[config.mk]
export PLATFORM = asap7
export DESIGN_NAME = flag_branch_unit
export DESIGN_NICKNAME = d
export VERILOG_FILES = /design/src/rtl/flag_branch_unit.sv
export SDC_FILE = /design/constraint.sdc
export NUM_CORES = 1
export LEC_CHECK = 0
export ABC_AREA = 1
export BUFFER_PORTS_ARGS = -buffer_cell BUFx2_ASAP7_75t_R
export CORE_UTILIZATION = 44
export CORNER = TC
export DETAILED_ROUTE_END_ITERATION = 8
export PLACE_DENSITY_LB_ADDON = 0.2
export SYNTH_ARGS = -nofsm -noshare
export SYNTH_HDL_FRONTEND = slang
export SYNTH_SLANG_ARGS = --single-unit
[constraint.sdc]
# times in ps, capacitances in fF
create_clock -name clk -period 280 [get_ports clk]
set_clock_uncertainty 15 [all_clocks]
set_input_delay 28 -clock clk [delete_from_list [all_inputs] [get_ports clk]]
set_output_delay 28 -clock clk [all_outputs]
set_load 2 [all_outputs]
[src/rtl/flag_branch_unit.sv]
`default_nettype none
// ============================================================================
// Module      : flag_branch_unit
// Description : Captures Z/V/N flags from EX-stage results and resolves
//               3-bit branch conditions into a registered taken/resolved pair.
// Revision    : 1.0 - initial release
// ============================================================================
module flag_branch_unit #(
    parameter int WIDTH  = 16,
    parameter int FWD_EN = 1
) (
    input  logic             clk,
    input  logic             rst_n,
    input  logic             stall,
    input  logic             flush,
    input  logic             wr_valid,
    input  logic [3:0]       opcode,
    input  logic [WIDTH-1:0] result,
    input  logic             ovfl,
    input  logic             br_valid,
    input  logic [2:0]       br_cond,
    output logic             flag_z,
    output logic             flag_v,
    output logic             flag_n,
    output logic             br_resolved,
    output logic             br_taken,
    output logic             haz_stall
);

    localparam logic [3:0] c_OP_ADD = 4'b0000;
    localparam logic [3:0] c_OP_SUB = 4'b0010;

    logic r_flag_z, r_flag_v, r_flag_n;
    logic r_br_resolved, r_br_taken;
    logic w_op_vn, w_op_z;
    logic w_wr_vn, w_wr_z;
    logic w_z_new, w_n_new;
    logic w_fz, w_fv, w_fn;
    logic w_haz;
    logic w_cond;

    // ADD/SUB write all three flags; logic and shift classes write Z only.
    assign w_op_vn = (opcode == c_OP_ADD) || (opcode == c_OP_SUB);
    assign w_op_z  = w_op_vn || ((opcode >= 4'd3) && (opcode <= 4'd7));
    assign w_wr_vn = wr_valid & ~stall & w_op_vn;
    assign w_wr_z  = wr_valid & ~stall & w_op_z;
    assign w_z_new = (result == '0);
    assign w_n_new = result[WIDTH-1];

    generate
        if (FWD_EN != 0) begin : g_fwd
            assign w_fz  = w_wr_z  ? w_z_new : r_flag_z;
            assign w_fv  = w_wr_vn ? ovfl    : r_flag_v;
            assign w_fn  = w_wr_vn ? w_n_new : r_flag_n;
            assign w_haz = 1'b0;
        end else begin : g_no_fwd
            assign w_fz  = r_flag_z;
            assign w_fv  = r_flag_v;
            assign w_fn  = r_flag_n;
            assign w_haz = br_valid & wr_valid & w_op_z;
        end
    endgenerate

    always_comb begin
        w_cond = 1'b0;
        case (br_cond)
            3'b000:  w_cond = ~w_fz;
            3'b001:  w_cond = w_fz;
            3'b010:  w_cond = ~w_fz & ~w_fn;
            3'b011:  w_cond = w_fn;
            3'b100:  w_cond = w_fz | ~w_fn;
            3'b101:  w_cond = w_fn | w_fz;
            3'b110:  w_cond = w_fv;
            default: w_cond = 1'b1;
        endcase
    end

    always_ff @(posedge clk or negedge rst_n) begin
        if (!rst_n) begin
            r_flag_z <= 1'b0;
            r_flag_v <= 1'b0;
            r_flag_n <= 1'b0;
        end else begin
            if (w_wr_z) begin
                r_flag_z <= w_z_new;
            end
            if (w_wr_vn) begin
                r_flag_v <= ovfl;
                r_flag_n <= w_n_new;
            end
        end
    end

    // Flush only kills the branch; the older flag writer above still commits.
    always_ff @(posedge clk or negedge rst_n) begin
        if (!rst_n) begin
            r_br_resolved <= 1'b0;
            r_br_taken    <= 1'b0;
        end else if (!stall) begin
            if (flush) begin
                r_br_resolved <= 1'b0;
                r_br_taken    <= 1'b0;
            end else if (br_valid && !w_haz) begin
                r_br_resolved <= 1'b1;
                r_br_taken    <= w_cond;
            end else begin
                r_br_resolved <= 1'b0;
                r_br_taken    <= 1'b0;
            end
        end
    end

    assign flag_z      = r_flag_z;
    assign flag_v      = r_flag_v;
    assign flag_n      = r_flag_n;
    assign br_resolved = r_br_resolved;
    assign br_taken    = r_br_taken;
    assign haz_stall   = w_haz;

endmodule
`default_nettype wire

# After elaboration in Yosys (flattened, before gate mapping)
# Cells that the tools add are included.
# W data, S select, Z words.
[totals] regBits=5 latch_bits=0 mem_bits_rw=0 romBits=0 inputBits=30 output_inout_bits=6 word_cells=37 mem_count=0
[classes] add_sub_neg=0 multipliers=0 div_mod_pow=0 magnitude_cmp=2 n_eq_ne=7 shifts=0 muxes=8 n_bitwise=9 reduce_logical=6
[ops] op="$logic_not A16 Y1" n=1
[ops] op="$eq A3 B3 Y1 const B" n=3
[ops] op="$mux W1" n=7
[ops] op="$pmux W1 S7" n=1
[ops] op="$eq A3 B2 Y1 const B" n=2
[ops] op="$and A1 B1 Y1" n=4
[ops] op="$eq A4 B2 Y1 const B" n=1
[ops] op="$ge A4 B2 Y1 const B" n=1
[ops] op="$le A4 B3 Y1 const B" n=1
[ops] op="$logic_not A4 Y1" n=1
[ops] op="$eq A3 B1 Y1 const B" n=1
[ops] op="$logic_not A3 Y1" n=1
[ops] op="$not A1 Y1" n=3
[ops] op="$logic_or A1 B1 Y1" n=2
[ops] op="$or A1 B1 Y1" n=2
[ops] op="$logic_and A1 B1 Y1" n=1

# Logic depth before layout (Yosys ltp)
# Gate-level depths: netlist of run 1.
[depth] ltp_word=10 ltp_mapped=9 ltp_nobuf=9

# Worst setup path before layout of run 1
# OpenSTA, ideal clock, no wires.
[synth_path] path_type="register to register" startpoint="register r_flag_n, in the netlist flag_n" endpoint="register r_br_taken, in the netlist br_taken" setup_ps=22.7 arrival_ps=176.2 required_time_ps=242.3 slack_ps=66.1 stages_incl_launch_ff=8 synth_period_minus_slack_ps=213.9 cell_sequence="DFFASRHQNx1 > INVx1 > OAI21x1 > NAND2x2 > AOI21x1 > OAI21x1 > AOI21x1 > OAI21x1"
[synth_via] elab_chain_cells=6 word_cells_on_any_way=8 cone_classes="mux: 4; bitwise: 4"
[synth_rtl] element="start, declared" line_no="33" source="logic r_flag_z, r_flag_v, r_flag_n;"
[synth_rtl] element="start signal, assigned" line_no="89" source="r_flag_n <= w_n_new;"
[synth_rtl] element="$mux W1 *"
[synth_rtl] element="net w_fn" line_no="38" source="logic w_fz, w_fv, w_fn;"
[synth_rtl] element="$not A1 Y1" line_no="69, 71"
[synth_rtl] element="$or A1 B1 Y1 or $and A1 B1 Y1 (tied branches)" line_no="71, 69"
[synth_rtl] element="$pmux W1 S7 *" line_no="66" source="case (br_cond)"
[synth_rtl] element="$mux W1 *" line_no="103" source="end else if (br_valid && !w_haz) begin"
[synth_rtl] element="$mux W1 *" line_no="100" source="if (flush) begin"
[synth_rtl] element="end signal, assigned" line_no="105" source="r_br_taken <= w_cond;"
[synth_rtl] element="end, declared" line_no="34" source="logic r_br_resolved, r_br_taken;"
# Mark *: on every way through the listed nets, which the timed path passes. The rest lies on a longest branch.
# A chain may end at the register's enable or synchronous reset.

# Final worst setup path of run 1
[layout_path] startpoint="register r_flag_n, in the netlist flag_n" endpoint="register r_br_taken, in the netlist br_taken"
[layout_via] elab_chain_cells=6 word_cells_on_any_way=8 cone_classes="mux: 4; bitwise: 4"
[layout_rtl] element="$mux W1 *"
[layout_rtl] element="$not A1 Y1" line_no="69, 71"
[layout_rtl] element="$or A1 B1 Y1 or $and A1 B1 Y1 (tied branches)" line_no="71, 69"
[layout_rtl] element="$pmux W1 S7 *" line_no="66"
[layout_rtl] element="$mux W1 *" line_no="103"
[layout_rtl] element="$mux W1 *" line_no="100"
# Every way passes the cells marked *; elsewhere a longest branch is shown, timed or not.

==> run summary, run 1 <==
die span in x: 6.27 um
P_leak: 8.02 nW
H-tree depth reported by CTS: 1
M2 WL: 46 um
mean post-synth cell area: 0.110 um2
TritonCTS Buffers: 3
Layout area overhead: 47.6%
std cell rows: 15
crit start category: register
initial drt markers: 1
drc violations: 0
Antenna Nets Post-Route: 0
CP top delay family: compound AO/OA/AOI/OAI gates
fraction of layout cells with a size suffix above 1: 41.7%
GRT Resource Usage Total: 6.31%
Pre-Repair DR Iteration Count: 2
vias in the first global route: 813
Gate Count Post-Synth: 73
TNS Setup: 0 ps
Die Y: 6.27 um
yosys warns: 1
Non-Filler Instances: 145
status: finished clean
gr ovfl total: 0
hpwl dp: 161 um
Post-CTS Resized: 0
Via Count: 719
power share of the clock group: 30.3%
total power: 76.9 uW
Most Used Layer, Global Route: M3
worst r2r src: flag_n$_DFF_PN0_
first-pass GRT wire length: 294 um
cell-by-cell trace of the critical path: INVx1 > OAI21x1 > AOI21x1 > NOR2x1 > AOI21x1 > AOI21x1 > OAI21x1
post-synth cell types: 19
sw frac: 38.9%
RePlAce Congestion: 0.459
origin of the worst setup path: flag_n$_DFF_PN0_
critical path class: reg -> reg
M3 Usage GRT: 13.3%
# placed instances: 139
final worst slack: 70.4 ps
Slew Viols, Final: 0
post-layout minimum cycle time: 210 ps
final setup violation count: 0
VDD IR-drop max: 1.71 mV
clk root buf: BUFx2
worst skew pair latency: 36 ps
Clock transition at path regs: 13 ps
IO Count: 36
RSZ-0062 raised after global routing: false
final wirelength: 174 um
synthesized cell area: 8.02 um2
port buffer count: 34
Critical Path Max Stage Delay: 64 ps
WP data arrival: 214 ps
max frequency: 4.77 GHz
cts hold-fix bufs: 2
post-synthesis sequential area ratio: 23.6%
initial core utilization: 47.0%
# Post-CTS Setup Buffers: 0
Cell Pwr Density: 6500 nW/um2
total core area: 17.1 um2
clk buf depth: 2
max cap viols: 0
number of buffers and inverters on the critical path: 1
post-synthesis register bit count: 5
n_diodes: 0
CTS tree: done
M4 routed WL: 18 um
Place WS: 47.6 ps
WL M3: 84 um
WL per Instance: 1.20 um
WP data required: 285 ps
Worst slew margin: 85.2%
worst slew pin tran: 47.3 ps
cell-internal power: 47.0 uW
die area: 39.3 um2
Critical-path top delay cell: DFFASRHQNx1
Top cell by count, worst path: AOI21x1
Comb pwr share: 45.0%
GR Util M2: 10.1%
largest net degree at the start of global routing: 7
CTS sink count: 5
Reg power frac: 24.7%
Sw Pwr: 29.9 uW
crit-path max FO: 2
final hold violations: 0
Via density: 4.96
nets: 146
type of the worst min-delay path: in -> async
fin crit share: 74.9%
CP endpoint kind: register
grt M4 use: 3.10%
final timing paths:
| kind | end | slack [ps] | depth (start not counted) |
|---|---|---|---|
| min in group clk | flag_v$_DFF_PN0_ | 4 | 3 |
| setup / recovery | br_taken$_DFFE_PN0N_ | 70 | 7 |
| max in group asynchronous | flag_z$_DFF_PN0_ | 233 | 3 |
| hold reg to reg | br_resolved$_DFFE_PN0N_ | 55 | 2 |
| setup reg to reg | br_taken$_DFFE_PN0N_ | 70 | 7 |
| hold / removal | flag_n$_DFF_PN0_ | 1 | 3 |
placed cells by master, fill, tap and decap left out:
master | netlist | layout
DFFASRHQNx1 | 5 | 5
AND2x2 | 1 | 1
INVx1 | 13 | 13
OAI21x1 | 8 | 8
NAND2x2 | 2 | 2
OR2x2 | 1 | 1
AND3x1 | 2 | 2
NAND3x1 | 1 | 1
NOR2x1 | 13 | 13
TIELOx1 | 1 | 1
NAND3x2 | 1 | 1
NOR2x2 | 1 | 1
INVx4 | 1 | 1
AO21x1 | 1 | 1
INVx2 | 1 | 1
TIEHIx1 | 1 | 5
NAND2x1 | 11 | 11
AOI21x1 | 7 | 7
BUFx2 | 2 | 40
synthesized netlist by cell type:
library cell | number | area share (%)
AND2x2 | 1 | 1.1
AND3x1 | 2 | 2.2
AO21x1 | 1 | 1.1
AOI21x1 | 7 | 10
BUFx2 | 2 | 1.8
DFFASRHQNx1 | 5 | 24
INVx1 | 13 | 7.1
INVx2 | 1 | 0.73
INVx4 | 1 | 1.1
NAND2x1 | 11 | 12
NAND2x2 | 2 | 3.6
NAND3x1 | 1 | 2.0
NAND3x2 | 1 | 3.6
NOR2x1 | 13 | 14
NOR2x2 | 1 | 1.8
OAI21x1 | 8 | 12
OR2x2 | 1 | 1.1
TIEHIx1 | 1 | 0.55
TIELOx1 | 1 | 0.55
registers in the layout (all words and copies together), names as in the netlist:
name / cells
br_resolved: 1
br_taken: 1
flag_n: 1
flag_v: 1
flag_z: 1
layout make-up:
cell class / count / area, um2
Tie cell: 6 / 0.262
Multi-Input combinational cell: 49 / 5.18
Fill cell: 109 / 5.22
Tap cell: 30 / 0.875
Clock buffer: 4 / 0.292
Inverter: 15 / 0.714
Timing Repair Buffer: 36 / 2.62
Sequential cell: 5 / 1.90
cell families (layout without fill, tap and decap cells):
family,after synthesis,after routing,synth area share [%]
AOI/OAI and AO/OA,16,16,22.9
buffers and inverters,17,55,10.7
DFF,5,5,23.6
other,2,6,1.09
and+or+nand+nor,33,33,41.6
metrics by stage:
stage                     util, %  area, um2  hold WS [ps]
final                        69.4       11.8          1.29
after global routing         69.4       11.8          1.47
after CTS                    69.4       11.8         0.754
after detailed placement     66.8       11.4          9.54
after global placement       66.8       11.4          9.61
after floorplan                 -       8.19         -8.16
routing by layer:
metal | vias to the layer above | share of wire, %
M1 | 296 | -
M6 | 0 | 0
M5 | 0 | 14
M7 | - | 0
M2 | 350 | 26
M3 | 45 | 48
M4 | 28 | 10
tightest hold or removal path: cells and delay by family:
family,cells,cell delay (ps)
buffers and inverters,3,53
power by group through the flow:
stage                     Combinational, mW  Clock (mW)  Sequential, mW
after detailed placement             0.0342           0          0.0193
final                                0.0346      0.0233          0.0190
after global routing                 0.0364      0.0243          0.0191
after floorplan                      0.0215           0          0.0192
after global placement               0.0337           0          0.0192
after CTS                            0.0348      0.0233          0.0190
Power figures use the tool's default switching activity.
==> run 2, diff against run 1 <==
==> constraint.sdc (replaced) <==
# times in ps, capacitances in fF
create_clock -name clk -period 210 [get_ports clk]
set_clock_uncertainty 15 [all_clocks]
set_input_delay 21 -clock clk [delete_from_list [all_inputs] [get_ports clk]]
set_output_delay 21 -clock clk [all_outputs]
set_load 2 [all_outputs]
==> run summary, run 2 (synthesis gave the netlist of run 1 again) <==
reg-to-reg endpoint: br_taken$_DFFE_PN0N_
initial core utilization: 47.0%
type of the worst min-delay path: in -> reg
die span in x: 6.27 um
max cap viols: 0
clk root buf: BUFx2
WP data required: 211 ps
Top cell by count, worst path: AOI21x1
worst skew pair latency: 35 ps
Slew Viols, Final: 0
Via density: 4.75
worst reg2reg setup slack: 0.4 ps
Hold Path Sink: br_taken$_DFFE_PN0N_
TritonCTS Buffers: 3
final hold violations: 0
cell-by-cell trace of the critical path: INVx2 > OAI21x1 > AOI21x1 > NOR2x1 > AOI21x1 > AOI21x1 > OAI21x1
Layout area overhead: 54.7%
Place WS: -14.8 ps
GR Util M2: 9.31%
fin crit share: 99.8%
Critical Path Max Stage Delay: 68 ps
hold path start: br_cond[2]
Antenna Nets Post-Route: 0
WL M3: 71 um
Cell Pwr Density: 8330 nW/um2
std cell rows: 15
clk buf depth: 2
status: finished clean
Worst slew margin: 85.3%
largest net degree at the start of global routing: 7
commonest non-fill, non-tap cell in the layout: BUFx2
final worst slack: 0.357 ps
initial drt markers: 0
hpwl dp: 153 um
Critical-path top delay cell: DFFASRHQNx1
M2 WL: 49 um
final setup violation count: 0
final wirelength: 163 um
GRT Resource Usage Total: 5.47%
cells on worst reg2reg path: 7
H-tree depth reported by CTS: 1
VDD IR-drop max: 2.50 mV
first-pass GRT wire length: 257 um
M4 routed WL: 29 um
WL per Instance: 1.08 um
RSZ-0062 raised after global routing: true
crit-path max FO: 2
worst slew pin tran: 47.1 ps
post-layout minimum cycle time: 210 ps
RePlAce Congestion: 0.465
TNS Setup: 0 ps
port buffer count: 34
drc violations: 0
Reg area: 1.90 um2
fraction of layout cells with a size suffix above 1: 45.5%
Most Used Layer, Global Route: M3
Finished Cell Area: 12.4 um2
CTS sink count: 5
critical path class: reg -> reg
crit start category: register
worst r2r src: flag_n$_DFF_PN0_
max frequency: 4.77 GHz
Pre-Repair DR Iteration Count: 1
P_leak: 8.86 nW
post-place instance area: 11.8 um2
Die Y: 6.27 um
vias in the first global route: 743
# placed instances: 143
Via Count: 718
WP data arrival: 211 ps
CP endpoint kind: register
M3 Usage GRT: 11.0%
area of the multi-input gates: 5.18 um2
total power: 103 uW
Clock transition at path regs: 12 ps
total core area: 17.1 um2
die area: 39.3 um2
n_diodes: 0
CTS tree: done
IO Count: 36
Hold Path Cell Cnt: 4
Non-Filler Instances: 151
Fillers: 120
nets: 152
gr ovfl total: 0
most frequent cells in the layout: BUFx2, NOR2x1, INVx1
grt M4 use: 3.90%
==> run 2: cell count changes in the layout (fill, tap and decap cells not counted) <==
cell	before	now
BUFx3	0	3
BUFx6f	0	1
INVx2	1	2
INVx1	13	12
BUFx2	40	42
==> run 2: layout make-up <==
cell class	count	share of cell area, %
Multi-Input combinational cell	49	41.7
Timing Repair Buffer	42	25.6
Sequential cell	5	15.3
Tap cell	30	7.05
Inverter	15	5.88
Clock buffer	4	2.35
Tie cell	6	2.12
==> run 2: repair_timing <==
action                     CTS  global route
setup buffers                0             0
gates resized for setup      0             0
setup endpoints to repair    0             1
hold buffers                 4             0
hold endpoints to repair     6             0
==> run 2: critical path, delay by kind of cell (launching register included) <==
family | cells | cell delay [ps]
buf+inv | 1 | 16
flops | 1 | 68
compound gates | 5 | 77
simple gates | 1 | 14
==> run 2: metal layers <==
layer  part of all wire [%]  vias to the layer above
M7                        0                        -
M6                        0                        0
M5                      8.0                        0
M4                       18                       15
M3                       44                       51
M2                       30                      344
M1                        -                      308
==> run 2: power by group <==
part           switching [mW]  internal, mW  leakage [nW]
registers             0.00172        0.0238         0.779
clock network          0.0107        0.0190         0.273
logic                  0.0268        0.0214          7.81
==> run 2: worst max-delay path by stage <==
stage                                start                   end  slack, ps
after floorplan           flag_n$_DFF_PN0_  br_taken$_DFFE_PN0N_          3
after global placement           opcode[3]  br_taken$_DFFE_PN0N_        -11
after detailed placement         opcode[3]  br_taken$_DFFE_PN0N_        -15
after CTS                 flag_n$_DFF_PN0_  br_taken$_DFFE_PN0N_        0.4
after global routing      flag_n$_DFF_PN0_  br_taken$_DFFE_PN0N_         -6
final                     flag_n$_DFF_PN0_  br_taken$_DFFE_PN0N_        0.4
==> run 2: stage by stage <==
step / hold slack, ps / util, %
3_3_place_gp: 1.68 / 69.3
2_1_floorplan: -15.2 / -
5_1_grt: 5.12 / 72.7
3_5_place_dp: 1.81 / 69.3
6_report: 4.18 / 72.7
4_1_cts: 4.03 / 72.7
==> run 3, diff against run 2 <==
--- a/config.mk
+++ b/config.mk
@@ -7,7 +7,8 @@
 export LEC_CHECK = 0
 export ABC_AREA = 1
 export BUFFER_PORTS_ARGS = -buffer_cell BUFx2_ASAP7_75t_R
-export CORE_UTILIZATION = 44
+export CORE_ASPECT_RATIO = 0.8
+export CORE_UTILIZATION = 34
 export CORNER = TC
 export DETAILED_ROUTE_END_ITERATION = 8
 export PLACE_DENSITY_LB_ADDON = 0.2
==> run summary, run 3 (synthesis gave the netlist of run 1 again) <==
max cap viols: 0
Sw Pwr: 39.9 uW
final setup violation count: 0
H-tree depth reported by CTS: 1
std cell rows: 15
initial core utilization: 36.7%
cell-by-cell trace of the critical path: INVx2 > OAI21x1 > NAND2x2 > AOI21x1 > OAI21x1 > AOI21x1 > OAI21x1
M2 WL: 58 um
max frequency: 4.82 GHz
CTS tree: done
total core area: 21.9 um2
Critical Path Max Stage Delay: 68 ps
port buffer count: 34
Via Count: 742
Comb pwr share: 47.7%
cell-internal power: 67.0 uW
status: finished clean
Antenna Nets Post-Route: 0
Reg power frac: 24.0%
Finished Cell Area: 12.5 um2
worst r2r src: flag_n$_DFF_PN0_
gr ovfl total: 0
post-layout minimum cycle time: 207 ps
Top cell by count, worst path: OAI21x1
total power: 107 uW
n_diodes: 0
Clock transition at path regs: 12 ps
clk root buf: BUFx2
Layout area overhead: 56.2%
worst reg2reg setup slack: 3 ps
VDD IR-drop max: 3.49 mV
post-place instance area: 11.9 um2
largest net degree at the start of global routing: 7
GRT Resource Usage Total: 4.86%
worst skew pair latency: 35 ps
IO Count: 36
worst slew pin tran: 48.1 ps
fin crit share: 98.8%
Pre-Repair DR Iteration Count: 1
TritonCTS Buffers: 3
Critical-path top delay cell: DFFASRHQNx1
sw frac: 37.3%
hold path start: br_cond[2]
origin of the worst setup path: flag_n$_DFF_PN0_
clk buf depth: 2
WL M3: 66 um
TNS Setup: 0 ps
fraction of layout cells with a size suffix above 1: 46.3%
hpwl dp: 155 um
CTS sink count: 5
final wirelength: 167 um
most frequent cells in the layout: BUFx2, NOR2x1, INVx1
WP data arrival: 211 ps
utilization after layout: 57.3%
die area: 47.1 um2
critical path class: reg -> reg
RePlAce Congestion: 0.457
reg-to-reg endpoint: br_taken$_DFFE_PN0N_
WP data required: 213 ps
CP top delay family: compound AO/OA/AOI/OAI gates
P_leak: 8.96 nW
Via density: 4.85
final hold violations: 0
type of the worst min-delay path: in -> reg
Slew Viols, Final: 0
CP endpoint kind: register
cells on worst reg2reg path: 7
nets: 154
power share of the clock group: 28.3%
die span in x: 7.43 um
RSZ-0062 raised after global routing: true
vias in the first global route: 773
number of buffers and inverters on the critical path: 1
crit path to: br_taken$_DFFE_PN0N_
WL per Instance: 1.09 um
crit-path max FO: 2
Cell Pwr Density: 8540 nW/um2
drc violations: 0
WP depth: 7
commonest non-fill, non-tap cell in the layout: BUFx2
Worst slew margin: 85.0%
Hold WS: 3.62 ps
Die Y: 6.34 um
first-pass GRT wire length: 292 um
initial drt markers: 0
M4 routed WL: 12 um
crit start category: register
Post-CTS Resized: 0
run 3: cell count changes in the layout (fill, tap and decap cells not counted):
cell	delta
BUFx6f	-1
BUFx3	+3
run 3: how the worst min path moves through the flow:
stage / end / slack (ps) / cells after the start
2_1_floorplan: br_resolved$_DFFE_PN0N_ / -15 / 0
3_3_place_gp: br_taken$_DFFE_PN0N_ / 2 / 1
3_5_place_dp: br_taken$_DFFE_PN0N_ / 2 / 1
4_1_cts: br_taken$_DFFE_PN0N_ / 4 / 4
5_1_grt: br_taken$_DFFE_PN0N_ / 6 / 4
6_report: br_taken$_DFFE_PN0N_ / 4 / 4
run 3: timing repair:
action,in CTS,in global routing
endpoints found under the setup margin,0,1
hold endpoints to repair,6,0
setup buffers,0,1
hold buffers,4,0
run 3: worst reg2reg max path, delay by kind of cell (launching register included):
family          cells  stage delay (ps)
compound gates      5               71
buf+inv             1               17
flops               1               68
simple gates        1               19
run 3: power by group through the flow:
stage	clock network [mW]	logic, mW	registers (mW)
final	0.0303	0.0510	0.0256
after global routing	0.0321	0.0538	0.0258
after CTS	0.0304	0.0498	0.0256
after detailed placement	0	0.0484	0.0260
after global placement	0	0.0481	0.0260
after floorplan	0	0.0288	0.0258
run 3: through the flow:
| step | worst slack (ps) | std cells |
|---|---|---|
| floorplan | 2.73 | 77 |
| global placement | -13.8 | 144 |
| detailed placement | -17.0 | 144 |
| CTS | 1.91 | 152 |
| global route | -6.67 | 153 |
| finish | 2.58 | 153 |
run 3: per-layer routing:
layer | track usage [%] | up-vias | share of wire, %
M7 | 0 | - | 0
M6 | 0 | 0 | 0
M5 | 5.05 | 0 | 17
M4 | 2.06 | 30 | 7.2
M3 | 8.15 | 47 | 40
M2 | 9.13 | 353 | 35
M1 | - | 312 | -
run 3: final cells by class:
type,instances,area [um2]
Multi-Input combinational cell,49,5.18
Sequential cell,5,1.90
Tie cell,6,0.262
Tap cell,30,0.875
Inverter,15,0.729
Fill cell,136,9.35
Clock buffer,4,0.292
Timing Repair Buffer,44,3.30
